[src/rtl/serial_subtractor_if.sv]
// Start/done handshake bundle for the bit-serial subtractor.
// The master drives the request and operands; the slave returns status and results.
interface serial_subtractor_if #(
  parameter int SIZE = 8
);
  logic            start;
  logic [SIZE-1:0] x;
  logic [SIZE-1:0] y;
  logic            bin;
  logic            busy;
  logic            done;
  logic [SIZE-1:0] diff;
  logic            bout;
  logic            ovf;

  modport master (
    output start, x, y, bin,
    input  busy, done, diff, bout, ovf
  );

  modport slave (
    input  start, x, y, bin,
    output busy, done, diff, bout, ovf
  );
endinterface

[src/rtl/serial_subtractor.sv]
// Bit-serial subtractor: diff = x - y - bin, LSB first, one bit per clock,
// using one full-subtractor cell, a borrow flip-flop and a bit counter.
module serial_subtractor #(
  parameter int SIZE = 8
) (
  input logic                clk,
  input logic                rst_n,
  serial_subtractor_if.slave bus
);
  localparam int CW = ($clog2(SIZE) > 1) ? $clog2(SIZE) : 1;

  typedef enum logic {IDLE = 1'b0, SHIFT = 1'b1} state_t;

  state_t          state_r;
  logic [SIZE-1:0] xs_r;
  logic [SIZE-1:0] ys_r;
  logic            b_r;
  logic [CW-1:0]   cnt_r;
  logic            busy_r;
  logic            done_r;
  logic [SIZE-1:0] diff_r;
  logic            bout_r;
  logic            ovf_r;

  logic d_s;
  logic b_next_s;
  logic last_s;

  // Full-subtractor cell on the current LSBs plus last-bit detection
  always_comb begin
    d_s      = xs_r[0] ^ ys_r[0] ^ b_r;
    b_next_s = (~xs_r[0] & ys_r[0]) | (~(xs_r[0] ^ ys_r[0]) & b_r);
    last_s   = (cnt_r == CW'(SIZE - 1));
  end

  // Control FSM and datapath; every output is registered
  always_ff @(posedge clk or negedge rst_n) begin
    if (!rst_n) begin
      state_r <= IDLE;
      xs_r    <= {SIZE{1'b0}};
      ys_r    <= {SIZE{1'b0}};
      b_r     <= 1'b0;
      cnt_r   <= {CW{1'b0}};
      busy_r  <= 1'b0;
      done_r  <= 1'b0;
      diff_r  <= {SIZE{1'b0}};
      bout_r  <= 1'b0;
      ovf_r   <= 1'b0;
    end else begin
      case (state_r)
        IDLE: begin
          done_r <= 1'b0;
          if (bus.start) begin
            xs_r    <= bus.x;
            ys_r    <= bus.y;
            b_r     <= bus.bin;
            cnt_r   <= {CW{1'b0}};
            busy_r  <= 1'b1;
            state_r <= SHIFT;
          end else begin
            busy_r  <= 1'b0;
            state_r <= IDLE;
          end
        end
        SHIFT: begin
          xs_r   <= xs_r >> 1;
          ys_r   <= ys_r >> 1;
          b_r    <= b_next_s;
          diff_r <= {d_s, diff_r[SIZE-1:1]};
          if (last_s) begin
            // Overflow: borrow into the MSB differs from borrow out of it
            bout_r  <= b_next_s;
            ovf_r   <= b_r ^ b_next_s;
            done_r  <= 1'b1;
            busy_r  <= 1'b0;
            cnt_r   <= {CW{1'b0}};
            state_r <= IDLE;
          end else begin
            cnt_r   <= cnt_r + CW'(1);
            state_r <= SHIFT;
          end
        end
        default: begin
          state_r <= IDLE;
          busy_r  <= 1'b0;
          done_r  <= 1'b0;
        end
      endcase
    end
  end

  assign bus.busy = busy_r;
  assign bus.done = done_r;
  assign bus.diff = diff_r;
  assign bus.bout = bout_r;
  assign bus.ovf  = ovf_r;
endmodule

[src/flat_wrapper.sv]
// flat-port wrapper written by rule: the top's interface ports become plain ports
module serial_subtractor_flat 
#(
  parameter int SIZE = 8
)
  (clk, rst_n, bus_start, bus_x, bus_y, bus_bin, bus_busy, bus_done, bus_diff, bus_bout, bus_ovf);
  serial_subtractor_if #(.SIZE(SIZE)) bus_i ();
  input logic clk;
  input logic rst_n;
  input wire logic [$bits(bus_i.start)-1:0] bus_start;
  input wire logic [$bits(bus_i.x)-1:0] bus_x;
  input wire logic [$bits(bus_i.y)-1:0] bus_y;
  input wire logic [$bits(bus_i.bin)-1:0] bus_bin;
  output wire logic [$bits(bus_i.busy)-1:0] bus_busy;
  output wire logic [$bits(bus_i.done)-1:0] bus_done;
  output wire logic [$bits(bus_i.diff)-1:0] bus_diff;
  output wire logic [$bits(bus_i.bout)-1:0] bus_bout;
  output wire logic [$bits(bus_i.ovf)-1:0] bus_ovf;
  assign bus_i.start = bus_start;
  assign bus_i.x = bus_x;
  assign bus_i.y = bus_y;
  assign bus_i.bin = bus_bin;
  assign bus_busy = bus_i.busy;
  assign bus_done = bus_i.done;
  assign bus_diff = bus_i.diff;
  assign bus_bout = bus_i.bout;
  assign bus_ovf = bus_i.ovf;
  serial_subtractor #(.SIZE(SIZE)) u_core (.clk(clk), .rst_n(rst_n), .bus(bus_i));
endmodule
[config.mk]
export PLATFORM = asap7
export DESIGN_NAME = serial_subtractor_flat
export DESIGN_NICKNAME = d
export VERILOG_FILES = /design/src/rtl/serial_subtractor_if.sv /design/src/rtl/serial_subtractor.sv /design/src/flat_wrapper.sv
export SDC_FILE = /design/constraint.sdc
export NUM_CORES = 1
export LEC_CHECK = 0
export ABC_AREA = 1
export BUFFER_PORTS_ARGS = -buffer_cell BUFx2_ASAP7_75t_R
export CAP_MARGIN = 20
export CORE_MARGIN = 1
export CORE_UTILIZATION = 40
export CORNER = BC
export DETAILED_ROUTE_END_ITERATION = 16
export PLACE_DENSITY = 0.74
export SETUP_SLACK_MARGIN = 30.0
export SLEW_MARGIN = 40
export SYNTH_ARGS = -nofsm -noshare
export SYNTH_HDL_FRONTEND = slang
export SYNTH_SLANG_ARGS = --single-unit
[constraint.sdc]
# times in ps, capacitances in fF
create_clock -name clk -period 150 [get_ports clk]
set_input_delay 45 -clock clk [delete_from_list [all_inputs] [get_ports clk]]
set_output_delay 45 -clock clk [all_outputs]
set_load 0.5 [all_outputs]
* After elaboration in Yosys (flattened, before gate mapping)
Cells that the tools add are included.
Word-level totals: bits in latches 0, input port bits 20, memory bits (read-only) 0, output and inout bits 12, memory bits (writable) 0, register bits 33, memories kept 0
Cells by class: reduce and logical (&&, ||, !) cells 1, equality and inequality tests 3, muxes and demuxes 16, add/subtract/negate cells 1, div/mod/pow operators 0, $lt $le $gt $ge 0, bitwise gates (word level) 9, multipliers 0, shift-type cells 0
Operators by type and width (count):
- 8-bit one-hot mux with 2 select lines | 2
- 8-bit two-way mux | 2
- 1-bit one-hot mux with 2 select lines | 4
- 3-bit two-way mux | 2
- 3-bit one-hot mux with 2 select lines | 1
- 1-bit two-way mux | 5
- 2-bit inequality test (second input constant) | 2
- 3-bit by 1-bit adder with 3-bit output (second input constant) | 1
- 3-bit == test (second input constant) | 1
- 1-bit inverter | 3
- 1-bit bitwise XOR | 3
- 1-bit AND | 2
- 2-bit AND reduction | 1
- 1-bit OR | 1

* Longest topological paths before layout
Gate-level depths: netlist of run 1.
word-level depth 5, depth in mapped cells 5, gate-level depth less buffers 5

* Least setup slack after synthesis of run 1
No wires, ideal clock.
path kind register -> register, start point register u_core.b_r, end point register u_core.ovf_r (netlist: u_core.bus.ovf), buffers on the path 0, clock period less this slack 141.3 ps, setup slack 8.7 ps, setup time 15.0 ps, required time 135.0 ps, arrival time 126.3 ps, cell stages (with the launch flop) 6, cell sequence DFFASRHQNx1 INVx1 FAx1 XOR2x2 NAND3x1 NAND2x1
On the way: longest elaborated chain between the ends 3
Ends and longest elaborated chain:
- start: declaration | line serial_subtractor.sv:17 | logic b_r;
- start signal: assignment | line serial_subtractor.sv:56 | b_r <= bus.bin;
- start signal: assignment | line serial_subtractor.sv:68 | b_r <= b_next_s;
- 1-bit AND | line serial_subtractor.sv:32 | b_next_s = (~xs_r[0] & ys_r[0]) | (~(xs_r[0] ^ ys_r[0]) & b_r);
- 1-bit OR | line serial_subtractor.sv:32
- 1-bit bitwise XOR * | line serial_subtractor.sv:73 | ovf_r <= b_r ^ b_next_s;
- end signal: assignment | line serial_subtractor.sv:73
- end: declaration | line serial_subtractor.sv:23 | logic ovf_r;
Every way passes the cells marked *; elsewhere a longest branch is shown, timed or not. A chain may end at the register's enable or synchronous reset.

* Worst setup path in the final report of run 1
start point register u_core.diff_r[1] (netlist: u_core.bus.diff[1]), end point output bus_diff[1]
RTL lines:
- start: declaration | line serial_subtractor.sv:21 | logic [SIZE-1:0] diff_r;
- start signal: assignment | line serial_subtractor.sv:46 | diff_r <= {SIZE{1'b0}};
- start signal: assignment | line serial_subtractor.sv:69 | diff_r <= {d_s, diff_r[SIZE-1:1]};
- end: declaration | line flat_wrapper.sv:16 | output wire logic [$bits(bus_i.diff)-1:0] bus_diff;
No word-level cell between the ends.

==> results.json, run 1 <==
{
  "initial_utilization": 0.421,
  "holdBufCountCts": 0,
  "totalWireLength_um": 508,
  "tightest_slew_ps": 110,
  "dpl.cell_count": 278,
  "pwr-share-comb": 0.615,
  "drc_errors": 0,
  "violations": "negative setup slack",
  "synth-compound-area-share": 0.155,
  "portBuffers": 31,
  "hp-class": "in -> reg",
  "p_switching_uw": 802,
  "vias": 1766,
  "synth_xor_area_frac": 0.0129,
  "insertion_delay_ps": 38,
  "m3_wirelength_um": 267,
  "io-pin-count": 32,
  "first_pass_iters": 3,
  "wl_m2_um": 188,
  "regArea_um2": 12.5,
  "power_frac_seq": 0.294,
  "setup_slack_ps": -3.94,
  "path_buf_inv": 2,
  "cp_cell_sequence": "INVx1, BUFx3",
  "place_ws_ps": 6.80,
  "yosysTopAreaCell": "DFFASRHQNx1",
  "rsz0062_at_grt": "true",
  "grt_pass1_wl_um": 833,
  "power_frac_clock": 0.091,
  "hold_viol_final": 0,
  "synthTopCellsByArea": "DFFASRHQNx1 (50%), NAND2x1 (7.4%), NOR2x1 (6.7%)",
  "power.density_nw_per_um2": 56100,
  "area_growth_pct": 49.9,
  "cts_tree": "built",
  "cts.path.max_buffers": 2,
  "die_h_um": 9.89,
  "critical_path_class": "reg -> out",
  "dr.max_layer_used": "M5",
  "timing.critical_path.arrival_ps": 109,
  "final_cells": 329,
  "switching_share": 0.382,
  "outcome": "finished with violations",
  "synth_comb_area_leader": "simple AND/OR/NAND/NOR gates",
  "globalplace.congestion": 0.490,
  "p_int_mw": 1.30,
  "netlist_instances": 160,
  "final_common_cell": "BUFx3",
  "p_leak_nw": 20.4,
  "grt_max_degree": 34,
  "end_kind": "output port",
  "period_needed_ps": 154,
  "drive_gt1_frac": 0.458,
  "synth_warnings": 1,
  "final_cell_mix": "BUFx3 (41), DFFASRHQNx1 (33), TIEHIx1 (33)",
  "antenna_left": 0,
  "rows": 28,
  "netlist_area_um2": 24.9,
  "critical_path.startpoint_type": "register",
  "core_area_um2": 59.2,
  "die_area_um2": 97.9,
  "max_freq_ghz": 6.50,
  "cap_violations": 0,
  "cts.sinks": 33,
  "drt_iter0_drc": 20,
  "antenna_cells": 0,
  "yosysUniqueCellTypes": 25,
  "worst_ir_drop_vdd_v": 0.0115,
  "root_buffer": "BUFx2",
  "finClkSkew_ps": 3.02,
  "maxSlewViolCount": 0,
  "hold_slack_ps": 18.1,
  "viasPerCell": 5.37,
  "grt_usage": 0.0681,
  "n_fill_cell": 293,
  "dpl.hpwl_um": 315,
  "path_max_fanout": 2,
  "ys_seq_area_frac": 0.502,
  "nets": 294,
  "clk_transition_reported_paths_ps": 21,
  "synth-seq-cells": 33,
  "cts_max_level": 2,
  "path_delay_family": "flip-flops",
  "critPathSlowestCell": "DFFASRHQNx1",
  "setup_violations": 7,
  "slowest_delay_ps": 46,
  "fin_crit_sh": 1.03,
  "dr_wl_m4_um": 36,
  "power_mw": 2.10,
  "syn-mean-instance-area_um2": 0.156,
  "worstPathRequired_ps": 105,
  "cts_buffers": 5,
  "yosys.area_share.adder": 0.00819,
  "synth-simple-area-share": 0.229,
  "overflow": 0,
  "die_w_um": 9.89,
  "multi_input_area_um2": 11.8,
  "slew_headroom": 0.655,
  "wl_per_cell_um": 1.54,
  "grt_pass1_vias": 1754,
  "synth_top_area_frac": 0.502
}
-- power groups by stage --
stage	sequential, mW	clock (mW)	combinational [mW]
after floorplan	0.643	0	0.668
after global placement	0.660	0	0.748
after detailed placement	0.664	0	0.759
after CTS	0.610	0.191	1.18
after global routing	0.625	0.203	1.34
final	0.617	0.191	1.29
-- area by class of cell --
class / instances / area share
Timing Repair Buffer: 77 / 0.215
Clock buffer: 7 / 0.0164
Multi-Input combinational cell: 96 / 0.314
Tap cell: 56 / 0.0437
Inverter: 26 / 0.0343
Timing Repair inverter: 1 / 0.00312
Tie cell: 33 / 0.0386
Sequential cell: 33 / 0.335
-- synthesized netlist by cell type --
master,n
OR2x2,2
NOR2x2,2
NOR2x1,19
NAND2x2,1
DFFASRHQNx1,33
BUFx6f,2
NAND2x1,21
OAI22x1,1
XOR2x2,1
BUFx12f,2
NOR3x1,1
AO21x1,9
AOI21x1,10
TIEHIx1,1
BUFx3,3
INVx1,24
OAI21x1,12
INVx4,1
FAx1,1
INVx3,1
AO22x1,2
AND2x4,1
OA21x2,1
NAND3x1,8
XNOR2x2,1
-- worst reg2reg max path: stages, from the launching register on --
cell	delay, ps
DFFASRHQNx1	49
INVx2	11
FAx1	24
XOR2x2	31
NAND3x1	9
NAND2x1	9
-- stage by stage --
step / setup TNS, ps / utilization / instance area, um2
finish: -17.5 / 0.632 / 37.4
global route: -65.4 / 0.632 / 37.4
floorplan: 0 / - / 26.9
global placement: 0 / 0.511 / 30.3
detailed placement: 0 / 0.511 / 30.3
CTS: -15.6 / 0.610 / 36.1
-- state kept, by name, indices dropped and copies added, names as in the netlist --
register	flops
u_core.cnt_r	3
u_core.bus.done	1
u_core.state_r	1
u_core.xs_r	8
u_core.bus.busy	1
u_core.bus.bout	1
u_core.b_r	1
u_core.bus.ovf	1
u_core.ys_r	8
u_core.bus.diff	8
-- metal layers --
layer / vias up / track usage
M1: 685 / -
M7: - / 0
M6: 0 / 0
M3: 85 / 0.137
M2: 975 / 0.148
M4: 21 / 0.0260
M5: 0 / 0.0224
-- timing repair --
action | in CTS | in global routing
pin swaps | 14 | 11
setup buffers | 30 | 6
resized for setup | 50 | 11
cloned | 7 | 1
endpoints found under the setup margin | 45 | 45
-- final timing paths --
| kind | start | end | slack (ps) | cells past startpoint |
|---|---|---|---|---|
| max in group asynchronous | rst_n | u_core.cnt_r[2]$_DFFE_PN0P_ | 104 | 1 |
| worst max-delay path | u_core.bus.diff[1]$_DFFE_PN0P_ | bus_diff[1] | -4 | 2 |
| worst min register to register | u_core.xs_r[4]$_DFFE_PN0P_ | u_core.xs_r[4]$_DFFE_PN0P_ | 38 | 1 |
| worst min-delay path | bus_x[6] | u_core.xs_r[6]$_DFFE_PN0P_ | 18 | 3 |
| worst max register to register | u_core.b_r$_DFFE_PN0P_ | u_core.bus.ovf$_DFFE_PN0P_ | 8 | 5 |
| min in group asynchronous | rst_n | u_core.bus.diff[2]$_DFFE_PN0P_ | 22 | 1 |
-- cells by family (layout without fill, tap and decap cells) --
group,count (synthesis),in the layout
other,1,33
adders and majority gates,1,1
DFF,33,33
xor gates and xnor gates,2,2
buffers and inverters,33,111
AOI/OAI and AO/OA,35,35
and+or+nand+nor,55,58
(Power assumes the default switching activity.)
==> run 2, diff against run 1 <==
--- a/config.mk
+++ b/config.mk
@@ -13,7 +13,7 @@
 export CORNER = BC
 export DETAILED_ROUTE_END_ITERATION = 16
 export PLACE_DENSITY = 0.74
-export SETUP_SLACK_MARGIN = 30.0
+export SETUP_SLACK_MARGIN = 10.0
 export SLEW_MARGIN = 40
 export SYNTH_ARGS = -nofsm -noshare
 export SYNTH_HDL_FRONTEND = slang
==> run 2 against run 1 <==
The flow still finishes with violations (negative setup slack). Utilization down 7.4 points. Cell area down 12%. Final cell count is 6.1% lower. Hold slack got worse by 0.55 ps. Combinational power shrank 28%. First-iteration DRC count grew 75%. Via count decreased by 8.8%. Die area stayed put. Total power is 14% lower. Clock power up 33%. Critical path type unchanged.
==> results.json, run 2 (synthesis gave the netlist of run 1 again) <==
{
  "setup_slack_ps": -5.76,
  "drive_gt1_frac": 0.316,
  "core_area_um2": 59.2,
  "path_buf_inv": 2,
  "hold-path-cell-count": 3,
  "nets": 273,
  "initial_utilization": 0.421,
  "antenna_cells": 0,
  "globalplace.congestion": 0.497,
  "grt_pass1_vias": 1609,
  "path_max_fanout": 2,
  "antenna_left": 0,
  "grt_pass1_wl_um": 689,
  "rsz0062_at_grt": "true",
  "cts_buffers": 5,
  "grt_max_degree": 34,
  "maxSlewViolCount": 0,
  "fin_crit_sh": 1.04,
  "critical_path_class": "reg -> out",
  "timing.critical_path.arrival_ps": 111,
  "place_area_um2": 29.8,
  "power.density_nw_per_um2": 54700,
  "path_delay_family": "flip-flops",
  "hold_viol_final": 0,
  "die_h_um": 9.89,
  "cts.path.max_buffers": 2,
  "cp_cell_sequence": "INVx1, BUFx3",
  "tightest_slew_ps": 105,
  "final_area_um2": 33.0,
  "outcome": "finished with violations",
  "wl_per_cell_um": 1.34,
  "drc_errors": 0,
  "hp-class": "in -> reg",
  "max_freq_ghz": 6.42,
  "viasPerCell": 5.21,
  "holdCritStartpoint": "bus_x[5]",
  "p_leak_nw": 15.5,
  "critPathSlowestCell": "DFFASRHQNx1",
  "power_mw": 1.81,
  "grt_usage": 0.0552,
  "io-pin-count": 32,
  "cts.sinks": 33,
  "worstReg2RegEnd": "u_core.bus.ovf$_DFFE_PN0P_",
  "worst_r2r_startpoint": "u_core.b_r$_DFFE_PN0P_",
  "slew_headroom": 0.670,
  "final_common_cell": "BUFx3",
  "portBuffers": 31,
  "wl_m2_um": 152,
  "rr_worst_depth": 5,
  "slowest_delay_ps": 47,
  "critical_path.startpoint_type": "register",
  "dpl.hpwl_um": 289,
  "period_needed_ps": 156,
  "die_area_um2": 97.9,
  "final_cell_mix": "BUFx3 (37), DFFASRHQNx1 (33), TIEHIx1 (33)",
  "cap_violations": 0,
  "overflow": 0,
  "area_growth_pct": 32.5,
  "clk_transition_reported_paths_ps": 23,
  "insertion_delay_ps": 37,
  "cts_max_level": 2,
  "worstHoldEndpoint": "u_core.xs_r[5]$_DFFE_PN0P_",
  "drt_iter0_drc": 35,
  "m3_wirelength_um": 205,
  "violations": "negative setup slack",
  "totalWireLength_um": 414,
  "worst_ir_drop_vdd_v": 0.0109,
  "first_pass_iters": 4,
  "reg2reg_slack_ps": 9,
  "rows": 28,
  "worstPathRequired_ps": 105,
  "dr_wl_m4_um": 37,
  "die_w_um": 9.89,
  "setup_violations": 6,
  "root_buffer": "BUFx2",
  "finClkSkew_ps": 2.79,
  "holdBufCountCts": 0,
  "vias": 1611,
  "end_kind": "output port",
  "cts_tree": "built"
}
## run 2: cell types whose count changed in the layout (fill, tap and decap cells not counted), sizes merged
| cell | before | now |
|---|---|---|
| INV | 27 | 26 |
| BUF | 84 | 68 |
| AND2 | 4 | 1 |
## run 2: power breakdown
group | switching (mW) | leakage [nW] | total [mW] | internal [mW]
clock network | 0.111 | 0.718 | 0.254 | 0.143
logic | 0.448 | 11.1 | 0.933 | 0.485
registers | 0.105 | 3.67 | 0.621 | 0.515
## run 2: worst max path at each step
stage / cells past startpoint / slack [ps] / end / start
after global placement: 5 / 9 / u_core.bus.ovf$_DFFE_PN0P_ / u_core.b_r$_DFFE_PN0P_
after global routing: 2 / -12 / bus_diff[4] / u_core.bus.diff[4]$_DFFE_PN0P_
after floorplan: 5 / 10 / u_core.bus.ovf$_DFFE_PN0P_ / u_core.b_r$_DFFE_PN0P_
after CTS: 2 / -8 / bus_diff[4] / u_core.bus.diff[4]$_DFFE_PN0P_
after detailed placement: 5 / 7 / u_core.bus.ovf$_DFFE_PN0P_ / u_core.b_r$_DFFE_PN0P_
final: 2 / -6 / bus_diff[4] / u_core.bus.diff[4]$_DFFE_PN0P_
## run 2: worst register-to-register path: cells and delay by family (launching register included)
family / cells / stage delay (ps)
xor+xnor: 1 / 31
fa+ha+maj: 1 / 24
buf+inv: 1 / 11
flops: 1 / 48
simple gates: 2 / 17
## run 2: area by class of cell
| class | instances | area, um2 |
|---|---|---|
| tie | 33 | 1.44 |
| fill | 316 | 26.2 |
| inverter | 26 | 1.22 |
| timing repair buffer | 60 | 5.22 |
| multi-input combinational | 93 | 10.1 |
| clock buffer | 8 | 0.904 |
| tap | 56 | 1.63 |
| sequential | 33 | 12.5 |
## run 2: timing repair
| item | CTS | global route |
|---|---|---|
| pin swaps | 2 | 1 |
| cloned | 0 | 1 |
| gates resized for setup | 12 | 1 |
| endpoints found under the setup margin | 13 | 21 |
| setup buffers | 12 | 10 |
## run 2: metal layers
metal	part of all wire	global-route usage	up-vias
M7	0	0	-
M1	-	-	641
M5	0.046	0.0228	0
M3	0.50	0.107	74
M6	0	0	0
M2	0.37	0.113	876
M4	0.089	0.0285	20
## run 2: per-stage QoR
step	cells	util	setup TNS (ps)	hold slack (ps)	worst slack [ps]
6_report	309	0.558	-20.9	17.6	-5.76
5_1_grt	309	0.558	-73.5	14.9	-12.5
4_1_cts	298	0.539	-32.3	16.9	-7.56
3_5_place_dp	278	0.503	0	38.1	6.86
3_3_place_gp	278	0.503	0	37.5	8.72
2_1_floorplan	192	-	0	28.1	10.1
==> run 3, diff against run 2 <==
--- a/config.mk
+++ b/config.mk
@@ -12,7 +12,8 @@
 export CORE_UTILIZATION = 40
 export CORNER = BC
 export DETAILED_ROUTE_END_ITERATION = 16
-export PLACE_DENSITY = 0.74
+export GPL_TIMING_DRIVEN = 1
+export PLACE_DENSITY = 0.67
 export SETUP_SLACK_MARGIN = 10.0
 export SLEW_MARGIN = 40
 export SYNTH_ARGS = -nofsm -noshare
==> run 3 against run 2 <==
The flow still finishes with violations (negative setup slack). Worst setup slack improved by 1.2 ps. Hold slack worse by 0.96 ps. Global-route usage shrank 0.12 points. Cell area is 1.8% lower. Die area is the same. Sequential share of layout area up 0.70 points. Combinational power down 5.4%. Critical path depth stayed put. Largest cell class unchanged. Largest power group unchanged.
==> results.json, run 3 (synthesis gave the netlist of run 1 again) <==
{
  "cts_tree": "built",
  "cts_buffers": 5,
  "critical_path_class": "reg -> out",
  "period_needed_ps": 155,
  "cts_max_level": 2,
  "drive_gt1_frac": 0.297,
  "initial_utilization": 0.421,
  "cap_violations": 0,
  "cts.path.max_buffers": 2,
  "end_kind": "output port",
  "power_mw": 1.77,
  "postLayoutCoreUtil": 0.548,
  "wl_m2_um": 151,
  "finClkSkew_ps": 3.20,
  "fin_crit_sh": 1.03,
  "m3_wirelength_um": 208,
  "globalplace.congestion": 0.499,
  "die_w_um": 9.89,
  "power.density_nw_per_um2": 54500,
  "path_max_fanout": 2,
  "pwr-share-comb": 0.500,
  "violations": "negative setup slack",
  "power_frac_clock": 0.148,
  "slowest_delay_ps": 46,
  "power_frac_seq": 0.352,
  "setup_violations": 8,
  "tightest_slew_ps": 108,
  "overflow": 0,
  "die_h_um": 9.89,
  "p_leak_nw": 15.0,
  "io-pin-count": 32,
  "antenna_cells": 0,
  "worst_ir_drop_vdd_v": 0.00857,
  "max_freq_ghz": 6.47,
  "totalWireLength_um": 413,
  "rows": 28,
  "dr_wl_m4_um": 31,
  "drc_errors": 0,
  "vias": 1601,
  "drt_iter0_drc": 31,
  "p_switching_uw": 658,
  "maxSlewViolCount": 0,
  "cts.sinks": 33,
  "grt_pass1_wl_um": 675,
  "wl_per_cell_um": 1.37,
  "worstPathRequired_ps": 105,
  "cp_cell_sequence": "INVx1, BUFx3",
  "insertion_delay_ps": 38,
  "timing.critical_path.arrival_ps": 110,
  "hp-class": "in -> reg",
  "antenna_left": 0,
  "core_area_um2": 59.2,
  "final_cell_mix": "DFFASRHQNx1 (33), TIEHIx1 (33), BUFx3 (30)",
  "slew_headroom": 0.663,
  "outcome": "finished with violations",
  "portBuffers": 31,
  "grt_max_degree": 34,
  "dpl.hpwl_um": 288,
  "grt_usage": 0.0540,
  "root_buffer": "BUFx2",
  "critPathSlowestCell": "DFFASRHQNx1",
  "area_growth_pct": 30.1,
  "switching_share": 0.372,
  "rsz0062_at_grt": "true",
  "die_area_um2": 97.9,
  "grt_pass1_vias": 1600,
  "nets": 266,
  "first_pass_iters": 2,
  "hold_viol_final": 0,
  "clk_transition_reported_paths_ps": 24,
  "p_int_mw": 1.11,
  "viasPerCell": 5.30,
  "setup_slack_ps": -4.58,
  "critical_path.startpoint_type": "register"
}
==> run 3: path summary, 6_finish.rpt <==
path                            slack [ps]                           to  depth (start not counted)                      startpoint
worst min register to register          38   u_core.xs_r[4]$_DFFE_PN0P_                          1      u_core.xs_r[4]$_DFFE_PN0P_
worst max register to register           9   u_core.bus.ovf$_DFFE_PN0P_                          5          u_core.b_r$_DFFE_PN0P_
worst min-delay path                    17   u_core.ys_r[3]$_DFFE_PN0P_                          3                        bus_y[3]
max in group asynchronous              104  u_core.bus.done$_DFFE_PN0P_                          1                           rst_n
min in group asynchronous               22   u_core.xs_r[5]$_DFFE_PN0P_                          1                           rst_n
worst max-delay path                    -5                  bus_diff[4]                          2  u_core.bus.diff[4]$_DFFE_PN0P_
==> run 3: final cells by class <==
type / instances / area (um2)
Tap cell: 56 / 1.63
Tie cell: 33 / 1.44
Sequential cell: 33 / 12.5
Fill cell: 360 / 26.8
Timing Repair Buffer: 53 / 4.58
Clock buffer: 8 / 0.948
Multi-Input combinational cell: 93 / 10.1
Inverter: 26 / 1.22
==> run 3: through the flow <==
stage                     setup WS (ps)  hold slack [ps]  area, um2  cells  TNS [ps]
after CTS                         -7.37             16.7       31.7    296     -27.6
after global placement             8.59             37.3       29.6    276         0
after floorplan                    10.1             28.1       26.3    192         0
after global routing              -9.06             16.2       32.4    302     -65.6
final                             -4.58             16.6       32.4    302     -23.9
after detailed placement           6.74             37.5       29.6    276         0
==> run 3: power by group through the flow <==
stage | combinational, mW | sequential, mW | clock (mW)
finish | 0.883 | 0.622 | 0.262
global placement | 0.708 | 0.645 | 0
floorplan | 0.636 | 0.630 | 0
global route | 0.929 | 0.631 | 0.274
detailed placement | 0.713 | 0.649 | 0
CTS | 0.830 | 0.629 | 0.265
==> run 3: what timing repair did <==
item | CTS | global route
setup endpoints to repair | 13 | 21
hold buffers | 0 | 0
setup buffers | 12 | 5
cloned | 0 | 1
pin swaps | 2 | 1
resized for setup | 12 | 2
hold endpoints to repair | 0 | 0
==> run 3: routing by layer <==
metal,GRT usage,part of all wire,up-vias
M4,0.0236,0.075,21
M7,0,0,-
M2,0.103,0.37,882
M6,0,0,0
M1,-,-,627
M3,0.114,0.50,71
M5,0.0241,0.053,0
==> run 3: worst max-delay path, delay by kind of cell (launching register included) <==
family                 cells  cell delay, ps
buffers and inverters      2              25
DFF                        1              46
